### src/rtl/shor_period_engine.sv
// shor_period_engine: sequential multi-base Shor period finder and factor extractor.
// Flow per base: base mod N, gcd check, order search by shift-add modular multiplies,
// half-power, two GCDs, then cofactor by restoring divide. mu_cost tracks work done.
// Build option: define SHOR_LUCKY_GCD_EN to turn a nontrivial gcd(a, N) into an
// immediate factorisation (period reported as 0) instead of skipping that base.
module shor_period_engine #(
   parameter int WIDTH      = 32,
   parameter int NUM_BASES  = 4,
   parameter int MAX_PERIOD = 256,
   parameter int MU_WIDTH   = 24,
   localparam int IDX_W     = (NUM_BASES > 1) ? $clog2(NUM_BASES) : 1
) (
   input  logic                       clk,
   input  logic                       rst_n,
   input  logic                       start,
   input  logic                       abort,
   input  logic [WIDTH-1:0]           N,
   input  logic [NUM_BASES*WIDTH-1:0] bases_flat,
   output logic                       busy,
   output logic                       done,
   output logic [2:0]                 status,
   output logic [WIDTH-1:0]           period,
   output logic [IDX_W-1:0]           base_idx,
   output logic [WIDTH-1:0]           factor1,
   output logic [WIDTH-1:0]           factor2,
   output logic [MU_WIDTH-1:0]        mu_cost
);
   localparam int CNT_W = (WIDTH > 1) ? $clog2(WIDTH) : 1;
   localparam logic [2:0] STAT_NONE      = 3'd0;
   localparam logic [2:0] STAT_FACTORED  = 3'd1;
   localparam logic [2:0] STAT_NO_FACTOR = 3'd2;
   localparam logic [2:0] STAT_BAD_INPUT = 3'd3;
   localparam logic [2:0] STAT_ABORTED   = 3'd4;
   localparam logic [MU_WIDTH-1:0] MU_ONE     = MU_WIDTH'(1);
   localparam logic [MU_WIDTH-1:0] MU_VERIFY  = MU_WIDTH'(4);
   localparam logic [MU_WIDTH-1:0] MU_MUL     = MU_WIDTH'(WIDTH);
   localparam logic [MU_WIDTH-1:0] MU_MUL_HIT = MU_WIDTH'(WIDTH + 8);
   localparam logic [CNT_W-1:0]    CNT_LAST   = CNT_W'(WIDTH - 1);

   typedef enum logic [3:0] {
      S_IDLE, S_LOAD, S_AMOD, S_COPRIME, S_ORDER, S_HALF, S_HPOW,
      S_GCDM, S_GCDP, S_VERIFY, S_DIV2, S_FIN
   } state_t;

   // Saturating mu accumulation: never wraps past all-ones.
   function automatic logic [MU_WIDTH-1:0] mu_add(input logic [MU_WIDTH-1:0] m,
                                                  input logic [MU_WIDTH-1:0] inc);
      logic [MU_WIDTH:0] sum;
      sum = {1'b0, m} + {1'b0, inc};
      return sum[MU_WIDTH] ? {MU_WIDTH{1'b1}} : MU_WIDTH'(sum);
   endfunction

   // One double-and-add step of acc*2 + bit*a, reduced mod n (acc, a < n).
   function automatic logic [WIDTH-1:0] mm_step(input logic [WIDTH-1:0] acc, input logic b,
                                                input logic [WIDTH-1:0] a, input logic [WIDTH-1:0] n);
      logic [WIDTH:0] t;
      t = {acc, 1'b0};
      t = (t >= {1'b0, n}) ? t - {1'b0, n} : t;
      t = t + (b ? {1'b0, a} : {(WIDTH+1){1'b0}});
      return WIDTH'((t >= {1'b0, n}) ? t - {1'b0, n} : t);
   endfunction

   state_t state_r, state_s;
   logic [WIDTH-1:0] n_r, n_s, a_r, a_s, x_r, x_s, y_r, y_s, h_r, h_s;
   logic [WIDTH-1:0] mplr_r, mplr_s, acc_r, acc_s, k_r, k_s, r_r, r_s, hcnt_r, hcnt_s;
   logic [WIDTH-1:0] g1_r, g1_s, f1_r, f1_s, q_r, q_s, rem_r, rem_s;
   logic [NUM_BASES*WIDTH-1:0] bases_r, bases_s;
   logic [IDX_W-1:0] idx_r, idx_s, base_idx_r, base_idx_s;
   logic [CNT_W-1:0] cnt_r, cnt_s;
   logic [WIDTH-1:0] period_r, period_s, factor1_r, factor1_s, factor2_r, factor2_s;
   logic [MU_WIDTH-1:0] mu_r, mu_s;
   logic [2:0] status_r, status_s;
   logic busy_r, busy_s, done_r, done_s, fail_s;

   logic [WIDTH-1:0] div_d_s, rem_nx_s, q_nx_s, mm_s, gmod_s;
   logic [WIDTH:0]   div_sh_s;
   logic             div_ge_s, last_base_s, g1_ok_s, g2_ok_s;

   assign div_d_s     = (state_r == S_AMOD) ? n_r : f1_r;
   assign div_sh_s    = {rem_r, q_r[WIDTH-1]};
   assign div_ge_s    = (div_sh_s >= {1'b0, div_d_s});
   assign rem_nx_s    = div_ge_s ? WIDTH'(div_sh_s - {1'b0, div_d_s}) : WIDTH'(div_sh_s);
   assign q_nx_s      = {q_r[WIDTH-2:0], div_ge_s};
   assign mm_s        = mm_step(acc_r, mplr_r[WIDTH-1], a_r, n_r);
   assign gmod_s      = (y_r != {WIDTH{1'b0}}) ? (x_r % y_r) : {WIDTH{1'b0}};
   assign last_base_s = (idx_r == IDX_W'(NUM_BASES - 1));
   assign g1_ok_s     = (g1_r > WIDTH'(1)) && (g1_r < n_r);
   assign g2_ok_s     = (x_r > WIDTH'(1)) && (x_r < n_r);

   // Next-state, datapath and registered-output computation for the whole engine.
   always_comb begin
      state_s = state_r;   n_s = n_r;       a_s = a_r;       x_s = x_r;       y_s = y_r;
      h_s = h_r;           mplr_s = mplr_r; acc_s = acc_r;   k_s = k_r;       r_s = r_r;
      hcnt_s = hcnt_r;     g1_s = g1_r;     f1_s = f1_r;     q_s = q_r;       rem_s = rem_r;
      bases_s = bases_r;   idx_s = idx_r;   cnt_s = cnt_r;   mu_s = mu_r;     status_s = status_r;
      period_s = period_r; factor1_s = factor1_r; factor2_s = factor2_r; base_idx_s = base_idx_r;
      fail_s = 1'b0;
      if (abort && (state_r != S_IDLE) && (state_r != S_FIN)) begin
         state_s = S_FIN; status_s = STAT_ABORTED; factor1_s = '0; factor2_s = '0;
      end else begin
         case (state_r)
            S_IDLE: if (start && !abort) begin
               n_s = N; bases_s = bases_flat; idx_s = '0; mu_s = '0; status_s = STAT_NONE;
               period_s = '0; factor1_s = '0; factor2_s = '0; base_idx_s = '0; state_s = S_LOAD;
            end else begin
               state_s = S_IDLE;
            end
            S_LOAD: if (n_r < WIDTH'(4)) begin
               status_s = STAT_BAD_INPUT; state_s = S_FIN;
            end else begin
               q_s = bases_r[int'(idx_r)*WIDTH +: WIDTH]; rem_s = '0; cnt_s = CNT_LAST; state_s = S_AMOD;
            end
            S_AMOD: begin
               q_s = q_nx_s; rem_s = rem_nx_s;
               if (cnt_r != '0) begin
                  cnt_s = cnt_r - CNT_W'(1);
               end else if (rem_nx_s < WIDTH'(2)) begin
                  fail_s = 1'b1;
               end else begin
                  a_s = rem_nx_s; x_s = n_r; y_s = rem_nx_s; state_s = S_COPRIME;
               end
            end
            S_COPRIME: if (y_r != '0) begin
               x_s = y_r; y_s = gmod_s; mu_s = mu_add(mu_r, MU_ONE);
            end else if (x_r == WIDTH'(1)) begin
               mplr_s = WIDTH'(1); acc_s = '0; k_s = '0; cnt_s = CNT_LAST; state_s = S_ORDER;
            end else begin
`ifdef SHOR_LUCKY_GCD_EN
               f1_s = x_r; r_s = '0; q_s = n_r; rem_s = '0; cnt_s = CNT_LAST; state_s = S_DIV2;
`else
               fail_s = 1'b1;
`endif
            end
            S_ORDER: if (cnt_r != '0) begin
               acc_s = mm_s; mplr_s = mplr_r << 1; cnt_s = cnt_r - CNT_W'(1);
            end else begin
               acc_s = '0; mplr_s = mm_s; cnt_s = CNT_LAST; k_s = k_r + WIDTH'(1);
               if (mm_s == WIDTH'(1)) begin
                  r_s = k_r + WIDTH'(1); mu_s = mu_add(mu_r, MU_MUL_HIT); state_s = S_HALF;
               end else if (k_r + WIDTH'(1) == WIDTH'(MAX_PERIOD)) begin
                  mu_s = mu_add(mu_r, MU_MUL); fail_s = 1'b1;
               end else begin
                  mu_s = mu_add(mu_r, MU_MUL);
               end
            end
            S_HALF: if (r_r[0]) begin
               fail_s = 1'b1;
            end else begin
               hcnt_s = r_r >> 1; mplr_s = WIDTH'(1); acc_s = '0; cnt_s = CNT_LAST; state_s = S_HPOW;
            end
            S_HPOW: if (cnt_r != '0) begin
               acc_s = mm_s; mplr_s = mplr_r << 1; cnt_s = cnt_r - CNT_W'(1);
            end else begin
               acc_s = '0; mplr_s = mm_s; cnt_s = CNT_LAST; h_s = mm_s;
               hcnt_s = hcnt_r - WIDTH'(1); mu_s = mu_add(mu_r, MU_MUL);
               if (hcnt_r == WIDTH'(1)) begin
                  x_s = n_r; y_s = mm_s - WIDTH'(1); state_s = S_GCDM;
               end else begin
                  state_s = S_HPOW;
               end
            end
            S_GCDM: if (y_r != '0) begin
               x_s = y_r; y_s = gmod_s; mu_s = mu_add(mu_r, MU_ONE);
            end else begin
               g1_s = x_r; x_s = n_r; state_s = S_GCDP;
               y_s = (h_r == n_r - WIDTH'(1)) ? '0 : h_r + WIDTH'(1);
            end
            S_GCDP: if (y_r != '0) begin
               x_s = y_r; y_s = gmod_s; mu_s = mu_add(mu_r, MU_ONE);
            end else begin
               state_s = S_VERIFY;
            end
            S_VERIFY: begin
               mu_s = mu_add(mu_r, MU_VERIFY);
               if (g1_ok_s || g2_ok_s) begin
                  f1_s = g1_ok_s ? g1_r : x_r; q_s = n_r; rem_s = '0; cnt_s = CNT_LAST; state_s = S_DIV2;
               end else begin
                  fail_s = 1'b1;
               end
            end
            S_DIV2: begin
               q_s = q_nx_s; rem_s = rem_nx_s;
               if (cnt_r != '0) begin
                  cnt_s = cnt_r - CNT_W'(1);
               end else begin
                  factor1_s = f1_r; factor2_s = q_nx_s; period_s = r_r; base_idx_s = idx_r;
                  status_s = STAT_FACTORED; state_s = S_FIN;
               end
            end
            S_FIN:   state_s = S_IDLE;
            default: state_s = S_IDLE;
         endcase
      end
      idx_s    = fail_s ? idx_r + IDX_W'(1) : idx_s;
      status_s = (fail_s && last_base_s) ? STAT_NO_FACTOR : status_s;
      state_s  = fail_s ? (last_base_s ? S_FIN : S_LOAD) : state_s;
      busy_s   = (state_s != S_IDLE) && (state_s != S_FIN);
      done_s   = (state_s == S_FIN);
   end

   // Register bank: FSM state, datapath and all outputs; async clear to idle/zero.
   always_ff @(posedge clk or negedge rst_n) begin
      if (!rst_n) begin
         state_r <= S_IDLE; n_r <= '0; a_r <= '0; x_r <= '0; y_r <= '0; h_r <= '0;
         mplr_r <= '0; acc_r <= '0; k_r <= '0; r_r <= '0; hcnt_r <= '0; g1_r <= '0;
         f1_r <= '0; q_r <= '0; rem_r <= '0; bases_r <= '0; idx_r <= '0; cnt_r <= '0;
         mu_r <= '0; status_r <= STAT_NONE; period_r <= '0; factor1_r <= '0;
         factor2_r <= '0; base_idx_r <= '0; busy_r <= 1'b0; done_r <= 1'b0;
      end else begin
         state_r <= state_s; n_r <= n_s; a_r <= a_s; x_r <= x_s; y_r <= y_s; h_r <= h_s;
         mplr_r <= mplr_s; acc_r <= acc_s; k_r <= k_s; r_r <= r_s; hcnt_r <= hcnt_s; g1_r <= g1_s;
         f1_r <= f1_s; q_r <= q_s; rem_r <= rem_s; bases_r <= bases_s; idx_r <= idx_s; cnt_r <= cnt_s;
         mu_r <= mu_s; status_r <= status_s; period_r <= period_s; factor1_r <= factor1_s;
         factor2_r <= factor2_s; base_idx_r <= base_idx_s; busy_r <= busy_s; done_r <= done_s;
      end
   end

   assign busy     = busy_r;
   assign done     = done_r;
   assign status   = status_r;
   assign period   = period_r;
   assign base_idx = base_idx_r;
   assign factor1  = factor1_r;
   assign factor2  = factor2_r;
   assign mu_cost  = mu_r;
endmodule

### config.mk
export PLATFORM = ihp-sg13g2
export DESIGN_NAME = shor_period_engine
export DESIGN_NICKNAME = d
export VERILOG_FILES = /design/src/rtl/shor_period_engine.sv
export SDC_FILE = /design/constraint.sdc
export NUM_CORES = 2
export LEC_CHECK = 0
export BUFFER_PORTS_ARGS = -buffer_cell sg13g2_buf_2
export CELL_PAD_IN_SITES_DETAIL_PLACEMENT = 2
export CELL_PAD_IN_SITES_GLOBAL_PLACEMENT = 2
export CORE_UTILIZATION = 45
export CTS_BUF_LIST = sg13g2_buf_16
export CTS_CLUSTER_SIZE = 7
export DETAILED_ROUTE_END_ITERATION = 16
export PLACE_DENSITY = 0.87
export SLEW_MARGIN = 20
export SYNTH_ARGS = -nofsm -noshare
export SYNTH_HDL_FRONTEND = slang
export SYNTH_SLANG_ARGS = --single-unit
### constraint.sdc
create_clock -name clk -period 92.3 [get_ports clk]
set_input_delay 0 -clock clk [delete_from_list [all_inputs] [get_ports clk]]
set_output_delay 0 -clock clk [all_outputs]
set_load 0.01 [all_outputs]
After elaboration in Yosys (flattened, before gate mapping):

Index checks and enable logic that the tools add are counted.

* add/sub/neg operators: 15
* divide/modulo/power cells: 1
* magnitude comparators: 9
* equal/unequal tests: 40
* shift operators: 1
* muxes and demuxes: 111
* bitwise gates (word level): 4
* reductions and logical operators: 47

Operators with widths (count)
* $mux W32: 39
* $pmux W32 S3: 4
* $pmux W32 S2: 5
* $pmux W32 S4: 2
* $mux W24: 9
* $shiftx A128 B8 Y32: 1
* $pmux W24 S5: 1
* $ge A33 B32 Y1: 3
* $eq A32 B1 Y1 const B: 3
* $sub A32 B1 Y32 const B: 3
* $add A32 B1 Y32 const B: 2
* $gt A32 B1 Y1 const B: 2
* $lt A32 B32 Y1: 2
* $mux W4: 16
* $sub A32 B32 Y32: 2
* $add A24 B6 Y25 const B: 2
* $pmux W4 S11: 1
* $mux W5: 7
* $add A33 B32 Y33: 1
* $mux W33: 1
* $sub A33 B32 Y33: 1
* $eq A32 B32 Y1: 1
* $eq A32 B9 Y1 const B: 1
* $lt A32 B2 Y1 const B: 1
* 41 further kinds: 118

* register bits after elaboration: 714
* input port bits: 164
* logic and storage cells: 254

Depth between registers and ports, before layout:

* depth in word-level cells: 13
* gate-level depth with buffers: 421
* depth with buffers taken out: 284

Least setup slack after synthesis:

Ideal clock, no wire load.

* kind: reg-to-reg
* from: register y_r[15]
* to: register y_r[1]
* data arrival time: 41632 ps
* required time: 92179 ps
* slack: 50547 ps
* stages on the path, launching flop included: 398
* buffers on the path: 116
* cell sequence: dfrbpq_1 > buf_16 > nor4_2 > nand4_1 > buf_8 > or4_1 > buf_4 > a221oi_1 > nor3_2 > a221oi_1 > nand3b_1 > nand3_1 > buf_8 > a221oi_1 > buf_8 > o21ai_1 > buf_8 > a221oi_1 > [362 not listed] > a221oi_1 > buf_4 > a221oi_1 > or4_2 > a221oi_1 > o21ai_1 > o21ai_1 > and3_2 > buf_8 > a21o_2 > a221oi_1 > or3_1 > buf_8 > mux2_1 > nor3_2 > xnor2_1 > a221oi_1 > nor2_1

* longest elaborated chain between the ends: 3
* elaborated cells between the ends (all ways): 7
* those cells by class: div: 1; eq/ne: 1; mux: 3; reduce/logical: 2

Ends and longest elaborated chain
* start, declared: line 64 `logic [WIDTH-1:0] n_r, n_s, a_r, a_s, x_r, x_s, y_r, y_s, h_r, h_s;`
* start signal, assigned: line 210 `state_r <= state_s; n_r <= n_s; a_r <= a_s; x_r <= x_s; y_r <= y_s; h_r <= h_s;`
* $mod A32 B32 Y32 / $reduce_bool A32 Y1 (equally long branches): line 85, 123, 162
* $mux W32, or another cell as far along: line 162 `S_GCDM: if (y_r != '0) begin`
* $pmux W32 S4 / $reduce_and A7 Y1 (equally long branches)

Parallel ways exist; a longest one is shown, timed or not. The select of a mux whose other input is x is not followed.
A chain may end at the register's enable or synchronous reset.

Final worst setup path:

* from: register y_r[13]
* to: register y_r[14]

The elaborated chain is that of the path after synthesis.

==> flow_metrics.tcl <==
set metrics [dict create \
    period_minus_slack_ns 65.00 \
    htreeDepth 4 \
    area_growth_pct -2.956 \
    start_util_pct 45.26 \
    synth_area_um2 179000 \
    cts_resized 0 \
    antenna_found_initial 8 \
    port_buffers 290 \
    drc_errors 0 \
    cts_sinks 714 \
    yosys-top-cells-area "dfrbpq_1 (20%), xnor2_1 (9.1%), o21ai_1 (8.4%)" \
    setup.worst_path.class "flop to flop" \
    grt_pass1_wl_um 1025000 \
    tritoncts "done" \
    wl_per_cell_um 54.86 \
    gr-max-usage-layer "Metal2" \
    synth.top_cells.by_count "o21ai_1 (1656), nand2_1 (1564), nor2_1 (1391), a21oi_1 (1123), xnor2_1 (1122)" \
    grt_overflow 0 \
    place.gp.congestion 0.5787 \
    startpoint "y_r[13]$_DFFE_PN0P_" \
    postCtsSetupBuffers 0 \
    fmax_ghz 0.01539 \
    nets 14360 \
    tightest_slew_ns 1.106 \
    synth_nets 14540 \
    dp_hpwl_um 502400 \
    synth-main-ff-cell "dfrbpq_1" \
    crit_path_max_fanout 8 \
    grt_pass1_vias 112400 \
    hold_ws_ns 0.1943 \
    violations "max-fanout violations" \
    synth_top_area_share_pct 19.54 \
    slew_viol_final 0 \
    largest_reg_flops 128 \
    setup_tns_ns 0 \
    ys_warn_count 1 \
    start_kind "flop" \
    crit_top_cell "o21ai_1" \
    yosys.cell_types.count 50 \
    globalRoutemetal4Util_pct 8.243 \
    detail-route-antenna-nets 0 \
    netlist_instances 14380 \
    crit_arrival_ns 65.30 \
    relSlewSlack_pct 55.90 \
    hold_viol_final 0 \
    drtPass1Iterations 6 \
    io_pins 291 \
    cp_slowest_cell "nor4_1" \
    nFillCells 27460 \
    vias 122300 \
    synth_area_per_cell_um2 12.45 \
    grt_use_total_pct 20.38 \
    synth_seq_cells 714 \
    dieArea_um2 443100 \
    cap_viol_max_count 0 \
    hold_path.startpoint "N[3]" \
    grt_use_metal3_pct 26.29 \
    drtIter0Drc 15600 \
    final_util_pct 43.92 \
    cts.reportedPaths.clkPinSlew_ns 0.03 \
    clk_latency_ns 0.48 \
    end_kind "flop" \
    drv_fanout 1 \
    pre_cts_slack_ns 33.32 \
    grtUsagemetal2_pct 49.81 \
    core_area_um2 395500 \
    rows 166 \
    worstPathRequired_ns 92.61 \
    skew_ns 0.1399 \
    hold_path_class "primary input to flop" \
    tap_cells 0 \
    yosys.area.top_type "dfrbpq_1" \
    root_buffer "buf_16" \
    vias_per_cell 8.606 \
    setup-violations-final 0 \
    fp.dieH_um 665.7 \
    cts_buffer_depth 3 \
    drive_above_1_share_pct 6.266 \
    synth.most_common_cell "o21ai_1" \
    grt_max_degree 17 \
    routed_wl_um 779400 \
    cts_buffers 120 \
    seq_area_frac_synth_pct 19.54 \
    outcome "finished, violations left" \
    worst_slack_ns 27.30 \
    top_register "bases_r" \
    r2r-start "y_r[13]$_DFFE_PN0P_" \
    max_stage_delay_ns 0.66 \
    die_w_um 665.7 \
    fin_crit_sh_pct 70.42 \
    rsz0062_at_grt "no" \
]
## stage by stage
stage	cell area [um^2]	instances
2_1_floorplan	179000	14380
3_3_place_gp	162700	13760
3_5_place_dp	162700	13760
4_1_cts	172500	14140
5_1_grt	173700	14210
6_report	173700	14210
## timing repair
action	4_1_cts	5_1_grt
endpoints found under the hold margin	163	69
hold buffers	241	69
endpoints found under the setup margin	0	0
## critical path: cells and delay by family (launching register included)
family | cells | cell delay [ns]
buf+inv | 36 | 7.58
compound gates | 160 | 34.24
simple gates | 94 | 17.99
xor+xnor | 18 | 4.62
flops | 1 | 0.38
## logic make-up after synthesis
family | synth area share [%]
simple gates | 25.80
compound gates | 22.46
buf+inv | 17.23
xor+xnor | 11.04
flops | 19.54
mux | 3.922
## layout by cell type, fill, tap and decap left out, types with 130 or more instances in the layout
cell / instances
buf_16: 130
a221oi_1: 355
nor2_1: 1391
a21oi_1: 1123
or2_1: 152
dlygate4sd3_1: 310
inv_1: 533
dfrbpq_1: 714
nand2b_1: 238
and2_1: 301
o21ai_1: 1656
buf_2: 291
xor2_1: 239
xnor2_1: 1122
buf_1: 1195
a22oi_1: 368
mux2_1: 313
nand3_1: 399
a21o_1: 324
nor3_1: 305
nand2_1: 1564
## cell type report
type / instances / area (um^2) / area share, %
diodes: 4 / 21.77 / 0.01254
clock buffers: 130 / 5897 / 3.395
clock inverters: 2 / 10.89 / 0.006268
inverters: 574 / 3246 / 1.869
multi-input cells: 10990 / 113200 / 65.15
flip-flops and latches: 714 / 34980 / 20.14
repair buffers: 1796 / 16380 / 9.428
## path summary, 6_finish.rpt
kind                       slack (ns)  cells past startpoint                        to
min in group asynchronous        0.29                      2       k_r[20]$_DFFE_PN0P_
setup reg to reg                27.30                    308       y_r[14]$_DFFE_PN0P_
setup / recovery                27.30                    308       y_r[14]$_DFFE_PN0P_
hold / removal                   0.19                      3        n_r[3]$_DFFE_PN0P_
hold reg to reg                  0.29                      2    period[18]$_DFFE_PN0P_
max in group asynchronous       88.79                     12  bases_r[112]$_DFFE_PN0P_
## metal layers
metal   wire length, um  part of all wire [%]  vias up
Metal3           276200                    35    12480
Metal5             5282                  0.68        -
Metal1                -                     -    48410
Metal4           162500                    21      791
Metal2           335600                    43    60590
Power is not shown: default switching activity piles up to over one toggle a cycle in this logic, so the estimate is an artifact.
